**src/rtl/phase_sequencer.sv**
```systemverilog
// Multi-cycle core phase controller: one-hot phase strobes, stall handling with
// a watchdog, debug halt/resume, and cycle / retired-instruction counters.
module phase_sequencer #(
  parameter int CNT_WIDTH   = 32,
  parameter int STALL_LIMIT = 256,
  parameter int SW          = 9
) (
  input  logic                 clk,
  input  logic                 rst,
  input  logic                 stall_fetch,
  input  logic                 stall_memory,
  input  logic                 halt_req,
  input  logic                 resume,
  output logic                 phase_fetch,
  output logic                 phase_decode,
  output logic                 phase_execute,
  output logic                 phase_memory,
  output logic                 phase_writeback,
  output logic                 halted,
  output logic                 stall_timeout,
  output logic [CNT_WIDTH-1:0] cycle_count,
  output logic [CNT_WIDTH-1:0] instret_count
);

  typedef enum logic [2:0] {
    S_IDLE, S_FETCH, S_DECODE, S_EXECUTE, S_MEMORY, S_WRITEBACK, S_HALT
  } state_t;

  state_t        state, state_nxt;
  logic          pending_halt, pending_nxt;
  logic [SW-1:0] stall_cnt, stall_cnt_nxt;
  logic          stalled, stall_hit;

  // The watchdog fires once the counter has recorded STALL_LIMIT held cycles,
  // and its forced HALT takes priority over whatever the phase logic chose.
  always_comb begin
    state_nxt = state;
    stalled   = 1'b0;
    stall_hit = (stall_cnt == SW'(STALL_LIMIT));
    case (state)
      S_IDLE:      state_nxt = S_FETCH;
      S_FETCH:     if (stall_fetch) stalled = 1'b1; else state_nxt = S_DECODE;
      S_DECODE:    state_nxt = S_EXECUTE;
      S_EXECUTE:   state_nxt = S_MEMORY;
      S_MEMORY:    if (stall_memory) stalled = 1'b1; else state_nxt = S_WRITEBACK;
      S_WRITEBACK: state_nxt = (pending_halt || halt_req) ? S_HALT : S_FETCH;
      S_HALT:      if (resume) state_nxt = S_FETCH;
      default:     state_nxt = S_IDLE;
    endcase
    if (stall_hit) state_nxt = S_HALT;

    stall_cnt_nxt = (stalled && !stall_hit) ? stall_cnt + 1'b1 : '0;

    pending_nxt = pending_halt;
    if (state != S_HALT && halt_req) pending_nxt = 1'b1;
    if (state_nxt == S_HALT) pending_nxt = 1'b0;
  end

  always_ff @(posedge clk or posedge rst) begin
    if (rst) begin
      state           <= S_IDLE;
      pending_halt    <= 1'b0;
      stall_cnt       <= '0;
      phase_fetch     <= 1'b0;
      phase_decode    <= 1'b0;
      phase_execute   <= 1'b0;
      phase_memory    <= 1'b0;
      phase_writeback <= 1'b0;
      halted          <= 1'b0;
      stall_timeout   <= 1'b0;
      cycle_count     <= '0;
      instret_count   <= '0;
    end else begin
      state           <= state_nxt;
      pending_halt    <= pending_nxt;
      stall_cnt       <= stall_cnt_nxt;
      phase_fetch     <= (state_nxt == S_FETCH);
      phase_decode    <= (state_nxt == S_DECODE);
      phase_execute   <= (state_nxt == S_EXECUTE);
      phase_memory    <= (state_nxt == S_MEMORY);
      phase_writeback <= (state_nxt == S_WRITEBACK);
      halted          <= (state_nxt == S_HALT);
      if (stall_hit)
        stall_timeout <= 1'b1;
      else if (state == S_HALT && state_nxt != S_HALT)
        stall_timeout <= 1'b0;
      cycle_count     <= cycle_count + 1'b1;
      if (state == S_WRITEBACK)
        instret_count <= instret_count + 1'b1;
    end
  end

endmodule
```
**config.mk**
```make
export PLATFORM = asap7
export DESIGN_NAME = phase_sequencer
export DESIGN_NICKNAME = d
export VERILOG_FILES = /design/src/rtl/phase_sequencer.sv
export SDC_FILE = /design/constraint.sdc
export NUM_CORES = 1
export LEC_CHECK = 0
export BUFFER_PORTS_ARGS = -buffer_cell BUFx4_ASAP7_75t_R
export CORE_AREA = 1 1 12.1 12.3
export CORNER = BC
export CTS_BUF_LIST = BUFx2_ASAP7_75t_R
export CTS_CLUSTER_SIZE = 12
export DETAILED_ROUTE_END_ITERATION = 16
export DIE_AREA = 0 0 13.1 13.3
export PLACE_DENSITY = 0.68
export RECOVER_POWER = 50
export SETUP_SLACK_MARGIN = 40.0
export SLEW_MARGIN = 20
export SYNTH_ARGS = -nofsm -noshare
export SYNTH_HDL_FRONTEND = slang
export SYNTH_SLANG_ARGS = --single-unit
```
**constraint.sdc**
```tcl
# times in ps, capacitances in fF
create_clock -name clk -period 270 [get_ports clk]
set_clock_uncertainty 15 [all_clocks]
set_input_delay 13.5 -clock clk [delete_from_list [all_inputs] [get_ports clk]]
set_output_delay 13.5 -clock clk [all_outputs]
set_load 2 [all_outputs]
```
=== Word-level counts from Yosys, hierarchy flattened ===
Cells that the tools add are included.

* Add/subtract/negate cells: 3
* Equal/unequal tests: 15
* Multiplexer cells: 14
* Reduce and logical (&&, ||, !) cells: 8

{| class="wikitable"
|+ Operator list
! cell !! number
|-
| $add 32x1->32 const B || 2
|-
| $pmux 3 s7 || 1
|-
| $eq 3x3->1 const B || 6
|-
| $mux 3 || 5
|-
| $eq 3x2->1 const B || 4
|-
| $add 9x1->9 const B || 1
|-
| $eq 9x9->1 const B || 1
|-
| $mux 9 || 1
|-
| $eq 3x1->1 const B || 2
|-
| $mux 1 || 6
|-
| $ne 3x3->1 const B || 2
|-
| $reduce_bool 2->1 || 2
|-
| $logic_and 1x1->1 || 3
|-
| $logic_not 3->1 || 1
|-
| $pmux 1 s2 || 1
|-
| $logic_not 1->1 || 1
|-
| $logic_or 1x1->1 || 1
|}

* Flip-flop bits (word level): 84
* Input port bits: 6
* Output and inout port bits: 71
* Logic and storage cells: 52

=== Depth between registers and ports, before layout ===
Gate-level depths: netlist of the first run.

* Depth in word-level cells: 8
* Gate-level depth with buffers: 7

=== Least setup slack after synthesis of the first run ===
OpenSTA, ideal clock, no wires.

* Kind: register to register
* From: reg state[1]
* To: reg instret_count[26]
* Setup time: 14.7 ps
* Arrival: 219.8 ps
* Slack: 20.5 ps
* Cell stages (with the launch flop): 7
* Path through: DFFASRHQNx1 > INVx1 > OR4x1 > BUFx2 > OR5x1 > OR4x1 > XNOR2x2

* Longest elaborated chain between the ends: 1

{| class="wikitable"
|+ Ends and longest elaborated chain
! item !! RTL line !! text
|-
| start, declared || 29 || <nowiki>state_t state, state_nxt;</nowiki>
|-
| start signal, assigned || 74 || <nowiki>state <= state_nxt;</nowiki>
|-
| $eq 3x3->1 || 88 || <nowiki>if (state == S_WRITEBACK)</nowiki>
|-
| end signal, assigned || 89 || <nowiki>instret_count <= instret_count + 1'b1;</nowiki>
|-
| end, declared || 22 || <nowiki>output logic [CNT_WIDTH-1:0] instret_count</nowiki>
|}

Every way passes these cells.
A chain may end at the register's enable or synchronous reset.

=== Worst setup path in the final report of the first run ===
* From: reg instret_count[5]
* To: reg instret_count[28]

* Longest elaborated chain between the ends: 1

{| class="wikitable"
|+ Ends and longest elaborated chain
! item !! RTL line
|-
| $add 32x1->32 || 89
|}

Every way passes these cells.

==> results.sh, run 1 <==
export IMPL_status="finished, final reports clean"
export IMPL_vias_per_cell=5.90
export IMPL_crit_fanout=3
export IMPL_insertion_delay_ps=49
export IMPL_yosys_area_top_type="DFFASRHQNx1"
export IMPL_ir_worst_vdd_mv=6.94
export IMPL_die_area_um2=174
export IMPL_n_antenna_cell=0
export IMPL_yosysMostFrequentCell="DFFASRHQNx1"
export IMPL_worst_ep_required_time_ps=291
export IMPL_design_core_area_um2=123
export IMPL_holdWs_ps=6.77
export IMPL_routed_wl_mm=1.08
export IMPL_tightest_slew_ps=110
export IMPL_overflow=0
export IMPL_maxSlewViolCount=0
export IMPL_slowest_delay_ps=47
export IMPL_dr_pass1_iters=3
export IMPL_critical_path_top_delay_family="simple AND/OR/NAND/NOR gates"
export IMPL_clock_sinks=84
export IMPL_arrival_ps=257
export IMPL_worstSetupStartpointType="flop"
export IMPL_clk_pin_slew_ps=29
export IMPL_multi_input_area_um2=23.7
export IMPL_cp_endpoint="instret_count[28]"
export IMPL_cts_root_buf="BUFx2"
export IMPL_cts_made_buffers=9
export IMPL_ys_ff_latch=84
export IMPL_r2r_start="instret_count[5]"
export IMPL_yosysWarnings=1
export IMPL_fillers=664
export IMPL_cts_tree="built"
export IMPL_grt_first_pass_wirelength_mm=1.79
export IMPL_fin_tns_setup_ps=0
export IMPL_max_slew_margin_rel_pct=65.5
export IMPL_synth_top_area_share_pct=53.4
export IMPL_cp_depth=5
export IMPL_drtIter0Drc=70
export IMPL_grt_pass1_vias=3931
export IMPL_worstSetupPathType="flop to flop"
export IMPL_syn_area_um2=59.6
export IMPL_async_flop_share_pct=100
export IMPL_cts_max_path_buffers=2
export IMPL_rows=41
export IMPL_grt_max_degree=36
export IMPL_synth_area_leaders="DFFASRHQNx1, XNOR2x2, INVx1"
export IMPL_m2_length_um=401
export IMPL_ys_types=27
export IMPL_worstRegToRegCells=5
export IMPL_finalSetupViolations=0
export IMPL_synth_avg_cell_area_um2=0.157
export IMPL_rr_endpoint="instret_count[28]"
export IMPL_drc=0
export IMPL_htreeDepth=3
export IMPL_routabilityCongestion=0.529
export IMPL_final_nets=607
export IMPL_rsz0062_at_grt="true"
export IMPL_crit_start="instret_count[5]"
export IMPL_fmaxAchievable_mhz=4250
export IMPL_ff_latch_area_um2=31.8
export IMPL_hpwl_um=788
export IMPL_powerDensity_nw_per_um2=11600
export IMPL_path_buf_inv=0
export IMPL_fin_crit_sh_pct=87.2
export IMPL_min_path_type="input pin to flop"
export IMPL_areaGrowthSynthToFinish_pct=32.3
export IMPL_hold_start="stall_fetch"
export IMPL_vias=4059
export IMPL_ioPinCount=77
export IMPL_cp_end_kind="flop"
export IMPL_finalHoldViolations=0
export IMPL_finalCriticalPeriod_ps=235
export IMPL_wl_per_cell_um=1.57
export IMPL_whs_path_depth=5
export IMPL_synth_cells=379
export IMPL_port_buffers=76
export IMPL_postRouteAntennaNets=0
export IMPL_p_leak_nw=44.4
export IMPL_dieHeight_um=13.3
export IMPL_crit_chain="OR5x1 -> OR4x1 -> OR4x1 -> OR5x1 -> XNOR2x2"
export IMPL_yosysSeqAreaShare_pct=53.4
export IMPL_die_x_um=13.1
export IMPL_r2r_slack_ps=35
export IMPL_wl_m4_um=101
export IMPL_initial_core_util_pct=48.7
export IMPL_dr_wl_m3_um=541
export IMPL_cap_violations=0
export IMPL_synthTopCellsByCount="DFFASRHQNx1, INVx1, XNOR2x2, OR3x1, AND2x2"
export IMPL_slowest_stage="DFFASRHQNx1"
export IMPL_layout_drive_gt1_share_pct=38.9
export IMPL_grt_use_total_pct=7.90
export IMPL_ys_flop_type="DFFASRHQNx1"
[cell usage in the layout (no fill, tap or decap)]
cell | netlist | final
OA21x2 | 1 | 1
AOI211x1 | 1 | 1
XNOR2x1 | 5 | 5
OR5x1 | 12 | 12
OR3x1 | 31 | 31
OR4x2 | 0 | 1
INVx1 | 79 | 78
XOR2x2 | 2 | 2
DFFASRHQNx1 | 84 | 84
INVx3 | 0 | 2
BUFx2 | 4 | 26
OAI21x1 | 14 | 14
AND2x2 | 23 | 23
AOI21x1 | 2 | 2
AO21x1 | 7 | 7
BUFx3 | 0 | 40
NOR2x1 | 5 | 5
OA31x2 | 1 | 1
OR4x1 | 22 | 21
AND4x1 | 2 | 2
NAND2x1 | 10 | 10
AO221x1 | 1 | 1
XNOR2x2 | 43 | 43
AND3x1 | 12 | 12
OA211x2 | 1 | 1
INVx2 | 0 | 5
AO31x2 | 1 | 1
BUFx4 | 0 | 76
NOR3x1 | 1 | 1
BUFx6f | 2 | 2
OR2x2 | 12 | 12
TIEHIx1 | 1 | 84
[where the power goes]
part           internal [mW]  switching (mW)
Clock                 0.0585           0.160
Combinational          0.158           0.171
Sequential             0.345          0.0253
[worst min-delay path, cell delays in order]
cell and delay (ps):
BUFx2 10, BUFx4 17, OR3x1 13, AOI21x1 11, OR3x1 21
[timing repair]
action	in CTS	in global routing
pin swaps	17	9
endpoints found under the hold margin	31	0
gates resized for setup	2	0
setup buffers	26	8
hold buffers	11	0
endpoints found under the setup margin	23	20
[final cells by class]
cell class              count  share of cell area, %
clock buffers              10                  0.924
inverters                  79                   4.40
well taps                  82                   3.03
multi-input cells         209                   30.1
repair buffers            134                   16.1
flip-flops and latches     84                   40.3
tie cells                  84                   4.66
clock inverters             6                  0.480
[flip-flops by register name, indices dropped and copies added, names as in the netlist]
register and cells:
cycle_count 32, instret_count 32, stall_cnt 9, state 3, halted 1, pending_halt 1
phase_decode 1, phase_execute 1, phase_fetch 1, phase_memory 1, phase_writeback 1, stall_timeout 1
[routing by layer]
| layer | up-vias | GRT usage [%] | share of wire (%) |
|---|---|---|---|
| M7 | - | 0 | 0 |
| M6 | 0 | 0 | 0 |
| M5 | 0 | 2.80 | 3.5 |
| M4 | 48 | 3.39 | 9.3 |
| M3 | 193 | 15.5 | 50 |
| M2 | 2247 | 17.5 | 37 |
| M1 | 1571 | - | - |
[kinds of logic after synthesis]
family	after synthesis	share of synthesized area, %
compound gates	29	5.82
flops	84	53.4
xor+xnor	50	13.6
buf+inv	85	6.77
other cells	1	0.0733
simple gates	130	20.4
[worst min path at each step]
stage,to,slack (ps)
5_1_grt,state[1],2
3_3_place_gp,pending_halt,20
6_report,state[1],7
4_1_cts,halted,4
3_5_place_dp,pending_halt,20
2_1_floorplan,pending_halt,0.6
[stage by stage]
| step | setup slack (ps) | power (mW) | instance area, µm² | std cells | utilization (%) |
|---|---|---|---|---|---|
| floorplan | 25.6 | 0.617 | 63.3 | 462 | - |
| global placement | 28.4 | 0.700 | 74.1 | 627 | 60.4 |
| detailed placement | 24.2 | 0.703 | 74.1 | 627 | 60.4 |
| CTS | 35.8 | 0.924 | 78.3 | 680 | 63.9 |
| global route | 31.7 | 0.955 | 78.9 | 688 | 64.4 |
| finish | 34.6 | 0.918 | 78.9 | 688 | 64.4 |
No activity file was read; power rests on OpenSTA's default activity.
==> run 2, diff against run 1 <==
--- a/config.mk
+++ b/config.mk
@@ -12,6 +12,7 @@
 export CTS_CLUSTER_SIZE = 12
 export DETAILED_ROUTE_END_ITERATION = 16
 export DIE_AREA = 0 0 13.1 13.3
+export GPL_TIMING_DRIVEN = 0
 export PLACE_DENSITY = 0.68
 export RECOVER_POWER = 50
 export SETUP_SLACK_MARGIN = 40.0
==> run 2 against run 1 <==
  * Register-to-register slack got worse by 10 ps
  * Die area is the same
  * Critical endpoint is now cycle_count[23]
  * Maximum frequency shrank 4.2%
  * Largest power group unchanged
  * Sequential power barely moved
  * Flip-flop and latch count did not move
  * Setup slack got worse by 10 ps
  * Routed wire length fell by 2.7%
  * Worst hold slack improved by 1.7 ps
==> results.sh, run 2 (synthesized netlist as in run 1, its figures left out) <==
export IMPL_critical_path_top_delay_family="simple AND/OR/NAND/NOR gates"
export IMPL_die_area_um2=174
export IMPL_routabilityCongestion=0.504
export IMPL_placed_area_um2=74.1
export IMPL_grt_max_degree=31
export IMPL_p_int_mw=0.571
export IMPL_routed_wl_mm=1.05
export IMPL_vias_per_cell=5.86
export IMPL_cp_end_kind="flop"
export IMPL_die_x_um=13.1
export IMPL_cap_violations=0
export IMPL_powerDensity_nw_per_um2=11500
export IMPL_cts_tree="built"
export IMPL_switching_share_pct=38.0
export IMPL_grt_pass1_vias=3931
export IMPL_path_buf_inv=2
export IMPL_worstSetupPathType="flop to flop"
export IMPL_design_core_area_um2=123
export IMPL_wl_per_cell_um=1.52
export IMPL_final_nets=614
export IMPL_cts_max_path_buffers=2
export IMPL_dieHeight_um=13.3
export IMPL_rsz0062_at_grt="true"
export IMPL_layout_drive_gt1_share_pct=39.6
export IMPL_arrival_ps=265
export IMPL_finalCriticalPeriod_ps=246
export IMPL_overflow=0
export IMPL_worstSetupStartpointType="flop"
export IMPL_r2r_start="cycle_count[0]"
export IMPL_htreeDepth=3
export IMPL_hold_end="halted"
export IMPL_hold_start="resume"
export IMPL_areaGrowthSynthToFinish_pct=34.3
export IMPL_fillers=663
export IMPL_clock_sinks=84
export IMPL_multi_input_area_um2=23.8
export IMPL_whs_path_depth=5
export IMPL_fin_crit_sh_pct=91.0
export IMPL_worstRegToRegCells=7
export IMPL_p_switching_mw=0.350
export IMPL_finalHoldViolations=0
export IMPL_vias=4074
export IMPL_cts_root_buf="BUFx2"
export IMPL_worst_ep_required_time_ps=289
export IMPL_rows=41
export IMPL_n_antenna_cell=0
export IMPL_r2r_slack_ps=24
export IMPL_maxSlewViolCount=0
export IMPL_m2_length_um=390
export IMPL_clk_pin_slew_ps=28
export IMPL_clockPowerShare_pct=23.5
export IMPL_finalSetupViolations=0
export IMPL_hpwl_um=760
export IMPL_fmaxAchievable_mhz=4070
export IMPL_grt_use_total_pct=7.75
export IMPL_reg_largest_list="cycle_count: 32 flops, instret_count: 32 flops, stall_cnt: 9 flops"
export IMPL_slowest_delay_ps=46
export IMPL_initial_core_util_pct=48.7
export IMPL_crit_fanout=5
export IMPL_rr_endpoint="cycle_count[23]"
export IMPL_min_path_type="input pin to flop"
export IMPL_sequentialPowerShare_pct=40.1
export IMPL_insertion_delay_ps=48
export IMPL_crit_chain="OR5x1 -> OR3x1 -> BUFx6f -> OR4x1 -> BUFx6f -> OR4x1 -> XNOR2x1"
export IMPL_fin_area_um2=80.1
export IMPL_dr_pass1_iters=3
export IMPL_fin_tns_setup_ps=0
export IMPL_ff_latch_area_um2=31.8
export IMPL_postRouteAntennaNets=0
export IMPL_status="finished, final reports clean"
export IMPL_tightest_slew_ps=103
export IMPL_p_leak_nw=46.9
export IMPL_max_slew_margin_rel_pct=67.8
export IMPL_drtIter0Drc=75
export IMPL_ir_worst_vdd_mv=6.10
export IMPL_wl_m4_um=93
export IMPL_layout_common_cells="DFFASRHQNx1, TIEHIx1, INVx1, BUFx4, XNOR2x2"
export IMPL_ioPinCount=77
export IMPL_grt_first_pass_wirelength_mm=1.76
export IMPL_slowest_stage="DFFASRHQNx1"
export IMPL_port_buffers=76
export IMPL_drc=0
export IMPL_combPwrFrac_pct=36.4
export IMPL_dr_wl_m3_um=530
export IMPL_cts_made_buffers=9
[run 2: worst reg2reg max path, stage by stage, from the launching register on]
cell and delay [ps]:
DFFASRHQNx1 46, OR5x1 39, OR3x1 25, BUFx6f 13, OR4x1 35, BUFx6f 20, OR4x1 30, XNOR2x1 10
[run 2: cell type report]
type	count	share of cell area, %
multi-input combinational	209	29.7
tap	82	2.99
clock inverter	4	0.291
buffer	6	0.837
sequential	84	39.8
inverter	79	4.33
tie	84	4.59
clock buffer	12	1.09
timing repair buffer	135	16.4
[run 2: repair_timing]
action                     4_1_cts  5_1_grt
gates resized for setup          4        7
setup endpoints to repair       28       24
setup buffers                   32       15
cloned                           1        0
pin swaps                       14       13
hold endpoints to repair        27        1
hold buffers                     8        1
[run 2: worst max-delay path by stage]
stage / cells after the start / start / to
2_1_floorplan: 7 / cycle_count[0] / cycle_count[23]
3_3_place_gp: 7 / cycle_count[0] / cycle_count[29]
3_5_place_dp: 7 / cycle_count[0] / cycle_count[29]
4_1_cts: 7 / cycle_count[0] / cycle_count[29]
5_1_grt: 7 / cycle_count[9] / cycle_count[29]
6_report: 7 / cycle_count[0] / cycle_count[23]
[run 2: power groups by stage]
| stage | Sequential (mW) | Combinational (mW) | Clock [mW] |
|---|---|---|---|
| floorplan | 0.386 | 0.231 | 0 |
| global placement | 0.391 | 0.294 | 0 |
| detailed placement | 0.391 | 0.301 | 0 |
| CTS | 0.369 | 0.335 | 0.222 |
| global route | 0.372 | 0.353 | 0.237 |
| finish | 0.369 | 0.335 | 0.216 |
[run 2: metal layers]
| metal | global-route usage [%] | part of all wire, % | vias to the layer above |
|---|---|---|---|
| M6 | 0 | 0 | 0 |
| M2 | 17.3 | 37 | 2242 |
| M5 | 3.17 | 3.7 | 0 |
| M3 | 15.3 | 50 | 199 |
| M7 | 0 | 0 | - |
| M1 | - | - | 1585 |
| M4 | 2.62 | 8.8 | 48 |
[run 2: through the flow]
| stage | utilization (%) | worst slack [ps] | power [mW] | instances | hold WS, ps |
|---|---|---|---|---|---|
| floorplan | - | 25.6 | 0.617 | 462 | 0.619 |
| CTS | 64.4 | 23.7 | 0.927 | 679 | 0.162 |
| finish | 65.4 | 24.4 | 0.921 | 695 | 8.47 |
| global placement | 59.9 | 16.3 | 0.685 | 620 | 20.1 |
| global route | 65.4 | 17.8 | 0.962 | 695 | 4.88 |
| detailed placement | 60.5 | 14.3 | 0.691 | 622 | 20.5 |
==> run 3, diff against run 2 <==
--- a/config.mk
+++ b/config.mk
@@ -13,7 +13,7 @@
 export DETAILED_ROUTE_END_ITERATION = 16
 export DIE_AREA = 0 0 13.1 13.3
 export GPL_TIMING_DRIVEN = 0
-export PLACE_DENSITY = 0.68
+export PLACE_DENSITY = 0.8
 export RECOVER_POWER = 50
 export SETUP_SLACK_MARGIN = 40.0
 export SLEW_MARGIN = 20
==> run 3 against run 2 <==
  * Worst hold slack got worse by 4.8 ps
  * Non-clock buffer count fell by 6
  * Sequential power barely moved
  * Core utilization fell by 0.83 points
  * Global-route usage barely moved
  * Maximum frequency fell by 0.56%
  * Register-to-register slack barely moved
  * First-iteration DRC count rose by 36%
  * Routed wire length rose by 1.4%
  * Critical path type unchanged
  * Largest power group unchanged
==> results.sh, run 3 (synthesized netlist as in run 1, its figures left out) <==
export IMPL_multi_input_area_um2=23.8
export IMPL_finalHoldViolations=0
export IMPL_cp_end_kind="flop"
export IMPL_crit_fanout=5
export IMPL_fmaxAchievable_mhz=4050
export IMPL_cts_made_buffers=9
export IMPL_worst_ep_required_time_ps=288
export IMPL_fin_tns_setup_ps=0
export IMPL_postRouteAntennaNets=0
export IMPL_rsz0062_at_grt="true"
export IMPL_rows=41
export IMPL_worstSetupStartpointType="flop"
export IMPL_insertion_delay_ps=48
export IMPL_vias=4099
export IMPL_status="finished, final reports clean"
export IMPL_holdWs_ps=3.68
export IMPL_clock_sinks=84
export IMPL_port_buffers=76
export IMPL_arrival_ps=265
export IMPL_vias_per_cell=5.97
export IMPL_initial_core_util_pct=48.7
export IMPL_overflow=0
export IMPL_routed_wl_mm=1.07
export IMPL_critical_path_top_delay_family="simple AND/OR/NAND/NOR gates"
export IMPL_finalSetupViolations=0
export IMPL_crit_chain="OR5x1 -> OR3x1 -> BUFx6f -> OR4x1 -> BUFx6f -> OR4x1 -> XNOR2x1"
export IMPL_layout_drive_gt1_share_pct=38.8
export IMPL_ioPinCount=77
export IMPL_grt_pass1_vias=3960
export IMPL_htreeDepth=3
export IMPL_fillers=607
export IMPL_stdcell_count=687
export IMPL_min_path_type="input pin to flop"
export IMPL_dp_cells=622
export IMPL_p_leak_nw=44.8
export IMPL_finalCoreUtilization_pct=64.5
export IMPL_areaGrowthSynthToFinish_pct=32.6
export IMPL_slowest_stage="DFFASRHQNx1"
export IMPL_n_antenna_cell=0
export IMPL_clk_pin_slew_ps=29
export IMPL_path_buf_inv=2
export IMPL_wl_per_cell_um=1.55
export IMPL_ir_worst_vdd_mv=6.25
export IMPL_reg_largest_list="cycle_count: 32 flops, instret_count: 32 flops, stall_cnt: 9 flops"
export IMPL_cts_max_path_buffers=2
export IMPL_grt_first_pass_wirelength_mm=1.78
export IMPL_routabilityCongestion=0.519
export IMPL_max_slew_margin_rel_pct=66.4
export IMPL_die_x_um=13.1
export IMPL_drc=0
export IMPL_grt_use_total_pct=7.77
export IMPL_powerDensity_nw_per_um2=11700
export IMPL_ff_latch_area_um2=31.8
export IMPL_layout_common_cells="DFFASRHQNx1, TIEHIx1, INVx1, BUFx4"
export IMPL_slowest_delay_ps=47
export IMPL_die_area_um2=174
export IMPL_hpwl_um=771
export IMPL_tightest_slew_ps=107
export IMPL_maxSlewViolCount=0
export IMPL_cap_violations=0
export IMPL_grt_max_degree=33
export IMPL_fin_crit_sh_pct=91.5
export IMPL_design_core_area_um2=123
export IMPL_dieHeight_um=13.3
export IMPL_finalCriticalPeriod_ps=247
export IMPL_final_nets=608
export IMPL_cts_tree="built"
export IMPL_dr_pass1_iters=4
export IMPL_worstSetupPathType="flop to flop"
export IMPL_cts_root_buf="BUFx2"
export IMPL_drtIter0Drc=102
export IMPL_p_total_mw=0.922
-- run 3: cell count changes in the layout (fill, tap and decap cells not counted), sizes merged --
| cell | change |
|---|---|
| BUF | -8 |
-- run 3: stage by stage --
step / area [µm²] / worst slack (ps)
2_1_floorplan: 63.3 / 25.6
4_1_cts: 78.7 / 23.3
3_5_place_dp: 74.1 / 15.5
5_1_grt: 79.1 / 17.1
3_3_place_gp: 73.4 / 15.8
6_report: 79.1 / 23.0
-- run 3: cell type report --
type	instances	area share (%)
buffer	6	0.848
clock buffer	10	0.922
clock inverter	4	0.313
inverter	79	4.39
multi-input combinational	209	30.1
sequential	84	40.3
tap	82	3.02
tie	84	4.65
timing repair buffer	129	15.5
-- run 3: where the power goes --
part	total, mW	switching [mW]	internal (mW)
registers	0.370	0.0242	0.345
clock network	0.206	0.151	0.0550
logic	0.347	0.176	0.170
total	0.922	0.351	0.571
-- run 3: layer usage --
layer | global-route usage (%) | vias up | routed length, µm
M3 | 15.5 | 235 | 548
M4 | 2.22 | 52 | 104
M5 | 3.20 | 0 | 42
M1 | - | 1568 | -
M7 | 0 | - | 0
M6 | 0 | 0 | 0
M2 | 17.4 | 2244 | 373
-- run 3: tightest hold or removal path, delay by kind of cell --
kind            cells  cell delay, ps
compound gates      1               7
buf+inv             4              54
simple gates        1               6
-- run 3: timing repair --
item                                   4_1_cts  5_1_grt
setup buffers                               33        9
setup endpoints to repair                   27       23
resized for setup                            5        1
cloned                                       1        0
endpoints found under the hold margin       29        0
pin swaps                                   13       10
hold buffers                                 8        0
-- run 3: path summary, 6_finish.rpt --
| check | from | end | slack [ps] | cells after the start |
|---|---|---|---|---|
| min in group asynchronous | rst | cycle_count[16] | 22 | 6 |
| hold / removal | halt_req | pending_halt | 4 | 6 |
| max in group asynchronous | rst | instret_count[23] | 182 | 6 |
| setup / recovery | cycle_count[4] | cycle_count[29] | 23 | 7 |
| setup reg to reg | cycle_count[4] | cycle_count[29] | 23 | 7 |
| hold reg to reg | cycle_count[31] | cycle_count[31] | 27 | 2 |
